$ cat config.mk
export PLATFORM = asap7
export DESIGN_NAME = bus_initiator_flat
export DESIGN_NICKNAME = d
export VERILOG_FILES = /design/src/rtl/bus_initiator_if.sv /design/src/rtl/bus_initiator.sv /design/src/flat_wrapper.sv
export SDC_FILE = /design/constraint.sdc
export NUM_CORES = 1
export LEC_CHECK = 0
export BUFFER_PORTS_ARGS = -buffer_cell BUFx3_ASAP7_75t_R
export CAP_MARGIN = 5
export CORE_UTILIZATION = 30
export CORNER = WC
export CTS_BUF_LIST = BUFx4_ASAP7_75t_R BUFx8_ASAP7_75t_R BUFx16f_ASAP7_75t_R
export CTS_CLUSTER_DIAMETER = 5
export DETAILED_ROUTE_END_ITERATION = 8
export PLACE_DENSITY = 0.59
export SLEW_MARGIN = 20
export SYNTH_ARGS = -nofsm -noshare
export SYNTH_HDL_FRONTEND = slang
export SYNTH_SLANG_ARGS = --single-unit
$ cat constraint.sdc
# times in ps, capacitances in fF
create_clock -name clk -period 370 [get_ports clk]
set_input_delay 37 -clock clk [delete_from_list [all_inputs] [get_ports clk]]
set_output_delay 37 -clock clk [all_outputs]
set_load 3 [all_outputs]
$ cat src/rtl/bus_initiator_if.sv
// Transfer-size encodings and the bstart/bdone system bus interface shared by
// the initiator and the memory/peripheral responders.
package bus_pkg;
    typedef enum logic [1:0] {
        BYTE = 2'd0,
        HALF = 2'd1,
        WORD = 2'd2
    } tsize_e;
endpackage

interface master_bus_if;
    logic [31:0] addr;
    logic [31:0] wdata;
    logic        write;
    logic [1:0]  tsize;
    logic        bstart;
    logic [31:0] rdata;
    logic        bdone;

    modport master (output addr, wdata, write, tsize, bstart,
                    input  rdata, bdone);
    modport slave  (input  addr, wdata, write, tsize, bstart,
                    output rdata, bdone);
endinterface

$ cat src/rtl/bus_initiator.sv
// Single-outstanding bus initiator: accepts a core request, runs one bstart/bdone
// transaction with a timeout, and returns data or an error on a one-cycle strobe.
module bus_initiator
    import bus_pkg::*;
#(
    parameter int unsigned TIMEOUT = 255
) (
    input  logic         clk,
    input  logic         rst,
    input  logic         req_valid,
    output logic         req_ready,
    input  logic         req_write,
    input  logic [31:0]  req_addr,
    input  logic [31:0]  req_wdata,
    input  logic [1:0]   req_tsize,
    output logic         resp_valid,
    output logic [31:0]  resp_rdata,
    output logic         resp_error,
    master_bus_if.master bus
);
    typedef enum logic [1:0] {IDLE, START, WAIT, RESP} state_e;

    localparam logic [15:0] CNT_LAST = 16'(TIMEOUT - 1);

    state_e      state;
    state_e      state_nxt;
    logic [15:0] wait_cnt;
    logic        accept;
    logic        misaligned;
    logic        cnt_last;

    function automatic logic is_misaligned(input logic [1:0] tsize, input logic [1:0] addr_lsb);
        case (tsize)
            HALF:    is_misaligned = addr_lsb[0];
            WORD:    is_misaligned = (addr_lsb != 2'b00);
            default: is_misaligned = 1'b0;
        endcase
    endfunction

    assign misaligned = is_misaligned(req_tsize, req_addr[1:0]);
    assign accept     = req_valid && (state == IDLE);
    assign cnt_last   = (wait_cnt == CNT_LAST);

    always_ff @(posedge clk) begin
        if (rst) state <= IDLE;
        else     state <= state_nxt;
    end

    always_comb begin
        state_nxt  = state;
        req_ready  = 1'b0;
        resp_valid = 1'b0;
        bus.bstart = 1'b0;
        case (state)
            IDLE: begin
                req_ready = 1'b1;
                if (req_valid) state_nxt = misaligned ? RESP : START;
            end
            START: begin
                bus.bstart = 1'b1;
                state_nxt  = WAIT;
            end
            WAIT: begin
                if (bus.bdone || cnt_last) state_nxt = RESP;
            end
            RESP: begin
                resp_valid = 1'b1;
                state_nxt  = IDLE;
            end
            default: state_nxt = IDLE;
        endcase
    end

    // Bus fields only move on an aligned acceptance, so a rejected request leaves the bus untouched.
    always_ff @(posedge clk) begin
        if (rst) begin
            bus.addr   <= '0;
            bus.wdata  <= '0;
            bus.write  <= 1'b0;
            bus.tsize  <= WORD;
            wait_cnt   <= '0;
            resp_rdata <= '0;
            resp_error <= 1'b0;
        end else begin
            if (accept && !misaligned) begin
                bus.addr  <= req_addr;
                bus.wdata <= req_wdata;
                bus.write <= req_write;
                bus.tsize <= req_tsize;
                wait_cnt  <= '0;
            end
            if (accept && misaligned) begin
                resp_rdata <= '0;
                resp_error <= 1'b1;
            end
            if (state == WAIT) begin
                if (bus.bdone) begin
                    resp_rdata <= bus.write ? 32'h0 : bus.rdata;
                    resp_error <= 1'b0;
                end else if (cnt_last) begin
                    resp_rdata <= '0;
                    resp_error <= 1'b1;
                end else begin
                    wait_cnt <= wait_cnt + 16'd1;
                end
            end
        end
    end
endmodule
$ cat src/flat_wrapper.sv
// flat-port wrapper written by rule: the top's interface ports become plain ports
module bus_initiator_flat import bus_pkg::*;
#(
    parameter int unsigned TIMEOUT = 255
)
  (clk, rst, req_valid, req_ready, req_write, req_addr, req_wdata, req_tsize, resp_valid, resp_rdata, resp_error, bus_addr, bus_wdata, bus_write, bus_tsize, bus_bstart, bus_rdata, bus_bdone);
  master_bus_if bus_i ();
  input  logic clk;
  input  logic rst;
  input  logic req_valid;
  output logic req_ready;
  input  logic req_write;
  input  logic [31:0] req_addr;
  input  logic [31:0] req_wdata;
  input  logic [1:0] req_tsize;
  output logic resp_valid;
  output logic [31:0] resp_rdata;
  output logic resp_error;
  output wire logic [$bits(bus_i.addr)-1:0] bus_addr;
  output wire logic [$bits(bus_i.wdata)-1:0] bus_wdata;
  output wire logic [$bits(bus_i.write)-1:0] bus_write;
  output wire logic [$bits(bus_i.tsize)-1:0] bus_tsize;
  output wire logic [$bits(bus_i.bstart)-1:0] bus_bstart;
  input wire logic [$bits(bus_i.rdata)-1:0] bus_rdata;
  input wire logic [$bits(bus_i.bdone)-1:0] bus_bdone;
  assign bus_addr = bus_i.addr;
  assign bus_wdata = bus_i.wdata;
  assign bus_write = bus_i.write;
  assign bus_tsize = bus_i.tsize;
  assign bus_bstart = bus_i.bstart;
  assign bus_i.rdata = bus_rdata;
  assign bus_i.bdone = bus_bdone;
  bus_initiator #(.TIMEOUT(TIMEOUT)) u_core (.clk(clk), .rst(rst), .req_valid(req_valid), .req_ready(req_ready), .req_write(req_write), .req_addr(req_addr), .req_wdata(req_wdata), .req_tsize(req_tsize), .resp_valid(resp_valid), .resp_rdata(resp_rdata), .resp_error(resp_error), .bus(bus_i));
endmodule
* After elaboration in Yosys (flattened, before gate mapping) *
Cells that the tools add are included.

operators by class
  $add $sub $neg = 1
  eq/ne operators = 8
  mux-type cells = 21
  reduce and logical (&&, ||, !) cells = 8

operators by type and width
  cell                                                              count
  32-bit 2-to-1 mux                                                 5
  16-bit 2-to-1 mux                                                 4
  16-bit by 1-bit adder with 16-bit output, second input constant   1
  16-bit by 8-bit == test with 1-bit output, second input constant  1
  2-bit one-hot mux with 4 select lines                             1
  1-bit 2-to-1 mux                                                  7
  2-bit == test, second input constant                              3
  2-bit 2-to-1 mux                                                  3
  2-bit by 1-bit == test with 1-bit output, second input constant   2
  1-bit logical AND                                                 3
  2-bit zero test                                                   1
  2-bit by 1-bit != test with 1-bit output, second input constant   1
  2-bit != test, second input constant                              1
  1-bit one-hot mux with 2 select lines                             1
  2-bit AND reduction                                               1
  2-bit nonzero test                                                1
  1-bit zero test                                                   1
  1-bit logical OR                                                  1

storage, ports and cells
  bits in registers = 118
  input port bits = 103
  output and inout port bits = 103
  logic and storage cells = 46

* Longest topological paths before layout *
Gate-level depths: netlist (run 1).

  word-level depth = 8
  depth in mapped cells = 8
  depth with buffers taken out = 5

* Worst setup path before layout (run 1) *
No wires, ideal clock.

  path type = register to register
  from = reg u_core.wait_cnt[0]
  to = reg u_core.wait_cnt[10]
  setup time = 28.1 ps
  arrival = 396.5 ps
  required time = 341.9 ps
  setup slack = -54.6 ps
  stages on the path, launching flop included = 8
  path buffers = 2
  period minus slack after synthesis = 424.6 ps
  cell sequence = DFFHQNx1 -> BUFx6f -> OR4x1 -> OR4x1 -> BUFx6f -> OR4x1 -> XOR2x2 -> AND2x2

between the ends
  word-level cells in the longest chain between the ends = 4
  elaborated cells between the ends (all ways) = 5
  classes of those cells = add/sub: 1; eq/ne: 1; mux: 3

ends and longest elaborated chain
  what                                                                                                   line                                       text
  from (decl)                                                                                            bus_initiator.sv:27                        logic [15:0] wait_cnt;
  from (signal assigned)                                                                                 bus_initiator.sv:104                       wait_cnt <= wait_cnt + 16'd1;
  16-bit by 1-bit adder with 16-bit output or 16-bit by 8-bit == test with 1-bit output (tied branches)  bus_initiator.sv:104, bus_initiator.sv:42
  16-bit 2-to-1 mux (*)                                                                                  bus_initiator.sv:100                       end else if (cnt_last) begin
  16-bit 2-to-1 mux (*)                                                                                  bus_initiator.sv:97                        if (bus.bdone) begin
  16-bit 2-to-1 mux (*)                                                                                  bus_initiator.sv:96                        if (state == WAIT) begin

Mark *: on every way between the ends. The rest lies on a longest branch, timed or not.
A chain may end at the register's enable or synchronous reset.

* Worst setup path in the final report (run 1) *
  from = reg u_core.state[0]
  to = reg u_core.wait_cnt[15]

between the ends
  word-level cells in the longest chain between the ends = 7
  elaborated cells between the ends (all ways) = 8
  classes of those cells = eq/ne: 1; mux: 4; reduce/logical: 3

ends and longest elaborated chain
  what                    line                  text
  from (decl)             bus_initiator.sv:25   state_e state;
  from (signal assigned)  bus_initiator.sv:46   else state <= state_nxt;
  2-bit zero test         bus_initiator.sv:41   assign accept = req_valid && (state == IDLE);
  1-bit logical AND       bus_initiator.sv:41
  1-bit logical AND       bus_initiator.sv:85   if (accept && !misaligned) begin
  16-bit 2-to-1 mux       bus_initiator.sv:85
  16-bit 2-to-1 mux       bus_initiator.sv:100
  16-bit 2-to-1 mux       bus_initiator.sv:97
  16-bit 2-to-1 mux (*)   bus_initiator.sv:96

Marks and branches as above.

==> results of run 1 <==
==> placed cells by master (no fill, tap or decap), types with 2 or more instances in the layout <==
cell type     count
BUFx2           334
BUFx3           218
DFFHQNx1        118
INVx1           108
OA211x2          68
OR2x2            65
AO22x2           30
BUFx16f          20
OR3x1            14
BUFx6f           14
NAND2x1          12
OR4x1            10
AND3x1            7
BUFx12f           7
AND2x2            6
INVx2             6
NOR2x1            5
OAI21x1           5
XOR2x2            4
AND2x4            3
AOI21x1           3
INVx5             3
AND4x1            2
AO21x1            2
OR5x1             2
NOR2x2            2
AOI22x1           2
AO22x1            2
BUFx4             2
CKINVDCx5p33      2
BUFx4f            2
==> what timing repair did <==
action,in CTS,in global routing
hold buffers,180,127
hold endpoints to repair,112,78
setup buffers,8,8
resized for setup,26,30
pin swaps,4,11
setup endpoints to repair,98,113
gates cloned,3,3
==> flip-flops by register name, summed over array words and instances, names as in the netlist <==
signal,cells
u_core.resp_error,1
u_core.bus.addr,32
u_core.bus.write,1
u_core.state,2
u_core.wait_cnt,16
u_core.bus.wdata,32
u_core.resp_rdata,32
u_core.bus.tsize,2
==> logic make-up after synthesis <==
kind of cell | synth area share, %
and+or+nand+nor | 16.5
buffers and inverters | 16.6
DFF | 46.5
xor gates and xnor gates | 0.866
AOI/OAI and AO/OA | 19.5
==> through the flow <==
step	util, %	cell area [um^2]	std cells	setup WS (ps)	setup TNS (ps)
3_5_place_dp	38.3	92.3	846	-28.2	-580
4_1_cts	47.8	115	1069	-28.0	-819
6_report	52.4	126	1204	-28.9	-1832
3_3_place_gp	38.3	92.3	846	-28.9	-438
5_1_grt	52.4	126	1204	-39.1	-2853
2_1_floorplan	-	74.8	580	-50.9	-1661
==> area by class of cell <==
cell class | instances | area (um^2) | area share, %
clock buffer | 22 | 6.62 | 5.25
clock inverter | 10 | 1.30 | 1.03
inverter | 110 | 4.84 | 3.84
multi-input combinational | 254 | 28.0 | 22.2
sequential | 118 | 34.4 | 27.3
tap | 114 | 3.32 | 2.63
timing repair buffer | 576 | 47.7 | 37.8
==> power by group <==
| group | total [uW] | internal, uW | switching, uW |
|---|---|---|---|
| sequential | 339 | 332 | 6.51 |
| combinational | 224 | 130 | 93.0 |
| clock | 477 | 320 | 157 |
| total | 1040 | 782 | 257 |
==> layer usage <==
layer	wire, um	vias up
M7	0	-
M6	0	0
M5	94	0
M4	215	115
M3	1050	416
M2	825	3581
M1	-	2817
==> critical path: cells and delay by family (launching register included) <==
family | cells | cell delay, ps
XOR/XNOR | 1 | 50
AND/OR/NAND/NOR | 3 | 179
flip-flops | 1 | 89
buffers and inverters | 2 | 55
==> worst paths after layout <==
check	end
worst max-delay path	u_core.wait_cnt[15]
worst min-delay path	u_core.bus.addr[16]
worst max register to register	u_core.wait_cnt[15]
worst min register to register	u_core.resp_rdata[19]
==> results.txt, run 1 <==
skew final = 14.3 ps
Post-synth top cells = DFFHQNx1, INVx1, BUFx2
pwr/cell area = 8240 nW/um^2
M4 GRT Util = 3.86%
first-pass GRT wire length = 3000 um
Avg Inst Size Synth = 0.128 um^2
vias per cell = 5.75
post-route ant nets = 0
CP max stage delay = 89 ps
sequential-to-total area share from yosys stat = 46.5%
H-tree depth = 4
syn_nets = 683
Worst-Skew Late Latency = 159 ps
post-synth top area cell = DFFHQNx1
Root Driver = BUFx4
CTS clk-pin slew, worst paths = 22 ps
synth-to-layout area growth = 70.4%
area fraction of the dominant cell type after synthesis = 46.5%
Final Critical Period = 399 ps
status = finished with violations
most frequent CP cell = OR4x1
M3 Usage GRT = 13.6%
Max-Cap Viols = 0
crit path launch type = flip-flop
largest fanout on the critical path = 6
synthesized instance count = 580
Iteration-0 DRC Markers = 109
HP Start = req_addr[16]
CTS tree = done
Slew Limit Fails = 0
worst setup path class = flip-flop to flip-flop
fill cell count = 1042
failing checks = setup timing
Worst slew margin = 51.2%
Ys Warns = 1
total CTS buffers = 17
most frequent cell after synthesis = DFFHQNx1
Netlist cell types = 29
die area = 314 um^2
Core Rows = 57
RSZ-0062 raised after global routing = true
CTS sink count = 118
clk buf depth = 2
path depth of the worst reg2reg path = 6
Final Wtd Congestion = 0.542
Fmax = 2510 MHz
FF-to-FF Start = u_core.state[0]
DR DRC count = 0
grt ovf = 0
number of diodes = 0
final hold slack = 2.90 ps
slowest CP cell = DFFHQNx1
GR Util All Layers = 7.34%
final hold vios = 0
vias in the first global route = 6060
Final Worst Setup Slack = -28.9 ps
Slew @ Worst Pin = 156 ps
critical path endpoint category = flip-flop
wire per inst = 1.82 um
Total Power = 1040 uW
Yosys reg bits = 118
worst vdd ir = 3.68 mV
dpl hpwl = 1240 um
Pre-Repair DR Iteration Count = 4
chip height = 17.7 um
total number of vias = 6929
final setup fails = 103
Hold WC Path Type = primary input to flip-flop
io pins = 206
WP data arrival = 532 ps
Worst Hold Depth = 5
Port Buffer Count = 205
Req. time, crit path = 503 ps
cell area after synthesis = 74.0 um^2
ys async rst share = 0%
R2R setup slack = -29 ps
P_leak = 1.86 uW
Final period util = 108%
share of layout cells above drive strength 1 = 72.8%
largest net degree at the start of global routing = 57
Starting Density = 30.7%
ys flop type = DFFHQNx1
gr busiest metal = M2
Worst Setup SP = u_core.state[0]
synth top area cells = DFFHQNx1, OA211x2, BUFx2, OR2x2, INVx1
Die X = 17.7 um
M2 GRT Util = 16.6%
layout net count = 1180
CP cell instances = INVx1 > BUFx3 > OR4x1 > OR4x1 > XOR2x2 > AND2x2
CORE AREA = 241 um^2
WL final = 2190 um
Note: power is estimated with default switching activity, not from simulation.
==> run 2: changes to the inputs <==
Settings changed: ABC_AREA from default to 1, PLACE_DENSITY 0.59 to 0.58.
==> run 2 against run 1 <==
The flow still finishes with violations (setup timing). Setup slack improved by 11 ps. Area after synthesis grew 11%. Fmax grew 2.9%. Synthesized cell count rose by 11%. Die area rose by 9.5%. Via count up 13%. Sequential power increased by 4%. Critical path type unchanged. Largest power group unchanged.
==> results.txt, run 2 <==
fill cell count = 1219
post-route ant nets = 0
Yosys reg bits = 118
WL final = 2350 um
Avg Inst Size Synth = 0.127 um^2
Starting Density = 30.7%
FF-to-FF Start = u_core.state[0]
CTS sink count = 118
Worst-Skew Late Latency = 158 ps
die area = 343 um^2
synth-to-layout area growth = 78.4%
Top Registers = u_core.bus.addr: 32 flops, u_core.bus.wdata: 32 flops, u_core.resp_rdata: 32 flops
synthesized instance count = 643
layout net count = 1405
CP Capture Point = u_core.resp_rdata[13]
clk buf depth = 2
Worst slew margin = 51.8%
grt ovf = 0
CTS tree = done
largest fanout on the critical path = 8
Hold WC Path Type = primary input to flip-flop
dpl hpwl = 1430 um
Core Rows = 60
Final Critical Period = 387 ps
CTS clk-pin slew, worst paths = 21 ps
Slew @ Worst Pin = 154 ps
final core occ = 54.8%
Fmax = 2580 MHz
setup TNS = -214 ps
worst setup path class = flip-flop to flip-flop
commonest non-fill, non-tap cells in the layout = BUFx2, BUFx3, INVx1
dpl cell area = 106 um^2
P_leak = 2.03 uW
area fraction of the dominant cell type after synthesis = 42.0%
sequential-to-total area share from yosys stat = 42.0%
Port Buffer Count = 205
Iteration-0 DRC Markers = 68
Ys Warns = 1
largest net degree at the start of global routing = 43
R2R setup slack = -17 ps
Root Driver = BUFx4
skew final = 13.0 ps
share of layout cells above drive strength 1 = 57.8%
number of diodes = 0
syn_nets = 746
path depth of the worst reg2reg path = 10
post-synth top area cell = DFFHQNx1
synth top area cells = DFFHQNx1, AOI21x1, OAI21x1, NAND2x1, INVx1
chip height = 18.5 um
worst slack, placed = -1.16 ps
Max-Cap Viols = 0
total CTS buffers = 17
worst vdd ir = 3.61 mV
total number of vias = 7835
ys flop type = DFFHQNx1
crit path launch type = flip-flop
H-tree depth = 4
commonest non-fill, non-tap cell in the layout = BUFx2
Slew Limit Fails = 0
pwr/cell area = 7470 nW/um^2
Finished Cell Area = 146 um^2
Pre-Repair DR Iteration Count = 4
status = finished with violations
Final period util = 105%
first-pass GRT wire length = 3180 um
Final Worst Setup Slack = -17.5 ps
failing checks = setup timing
vias in the first global route = 6901
CORE AREA = 267 um^2
Netlist cell types = 25
most frequent cell after synthesis = INVx1
critical path endpoint category = flip-flop
Die X = 18.5 um
io pins = 206
RSZ-0062 raised after global routing = true
final hold vios = 0
WP data arrival = 512 ps
Worst Setup SP = u_core.state[0]
GR Util All Layers = 7.11%
reg-to-reg endpoint = u_core.resp_rdata[13]
vias per cell = 5.46
Req. time, crit path = 494 ps
final setup fails = 30
Post-synth top cells = INVx1, DFFHQNx1, AOI21x1
final hold slack = 1.42 ps
ys async rst share = 0%
wire per inst = 1.64 um
Final Wtd Congestion = 0.552
cell area after synthesis = 82.0 um^2
DR DRC count = 0
[run 2: cell types whose count changed in the layout (fill, tap and decap cells not counted), sizes merged, moves of 5 or more]
cell,change
AO21,+9
AO22,-32
AOI21,+110
BUF,+98
INV,+19
NAND2,+75
NAND3,+5
NOR2,+27
OA21,+5
OA211,-68
OAI21,+70
OR2,-65
OR3,-13
OR4,-10
[run 2: repair_timing]
action | 4_1_cts | 5_1_grt
hold buffers | 208 | 196
setup buffers | 6 | 4
gates resized for setup | 20 | 26
endpoints found under the hold margin | 112 | 102
gates cloned | 1 | 1
endpoints found under the setup margin | 40 | 68
pin swaps | 6 | 5
[run 2: cell families after synthesis]
family	after synthesis	synth area share [%]
AO/OA/AOI/OAI	207	29.1
XOR/XNOR	3	0.587
buffers and inverters	164	10.8
flip-flops	118	42.0
AND/OR/NAND/NOR	151	17.5
[run 2: metrics by stage]
| stage | power, uW | std cells |
|---|---|---|
| 2_1_floorplan | 485 | 643 |
| 3_3_place_gp | 562 | 989 |
| 3_5_place_dp | 562 | 989 |
| 4_1_cts | 1060 | 1235 |
| 5_1_grt | 1120 | 1434 |
| 6_report | 1090 | 1434 |
[run 2: power breakdown]
group	switching (uW)	leakage, uW	internal [uW]
logic	133	1.56	139
clock network	156	0.155	310
registers	16.1	0.314	337
total	304	2.03	785
[run 2: critical path, stage by stage (launching register included)]
cell      delay [ps]
DFFHQNx1          81
BUFx3             41
INVx3             16
NOR2x2            20
NAND2x2           24
OAI21x1           21
AOI21x1           36
BUFx3             45
BUFx12f           33
NAND2x1           18
AOI21x1           19
[run 2: how the worst min path moves through the flow]
stage,from,endpoint,slack (ps),depth (start not counted)
finish,rst,u_core.bus.addr[29],1,6
global route,rst,u_core.bus.wdata[1],1,6
CTS,req_wdata[13],u_core.bus.wdata[13],-46,5
detailed placement,req_wdata[12],u_core.bus.wdata[12],73,3
global placement,req_wdata[7],u_core.bus.wdata[7],72,3
floorplan,req_tsize[0],u_core.bus.tsize[0],47,2
[run 2: cell type report]
cell class	count	area, um^2	share of cell area, %
timing repair buffer	675	55.0	37.6
multi-input combinational	361	39.8	27.2
sequential	118	34.4	23.5
clock buffer	21	6.37	4.36
inverter	129	5.80	3.97
tap	120	3.50	2.39
clock inverter	10	1.36	0.927
[run 2: metal layers]
layer	share of wire (%)	routed length (um)	track usage, %	up-vias
M1	-	-	-	3327
M2	35	821	15.1	4009
M3	49	1160	12.9	380
M4	10	246	4.41	119
M5	5.3	124	2.88	0
M6	0	0	0	0
M7	0	0	0	-
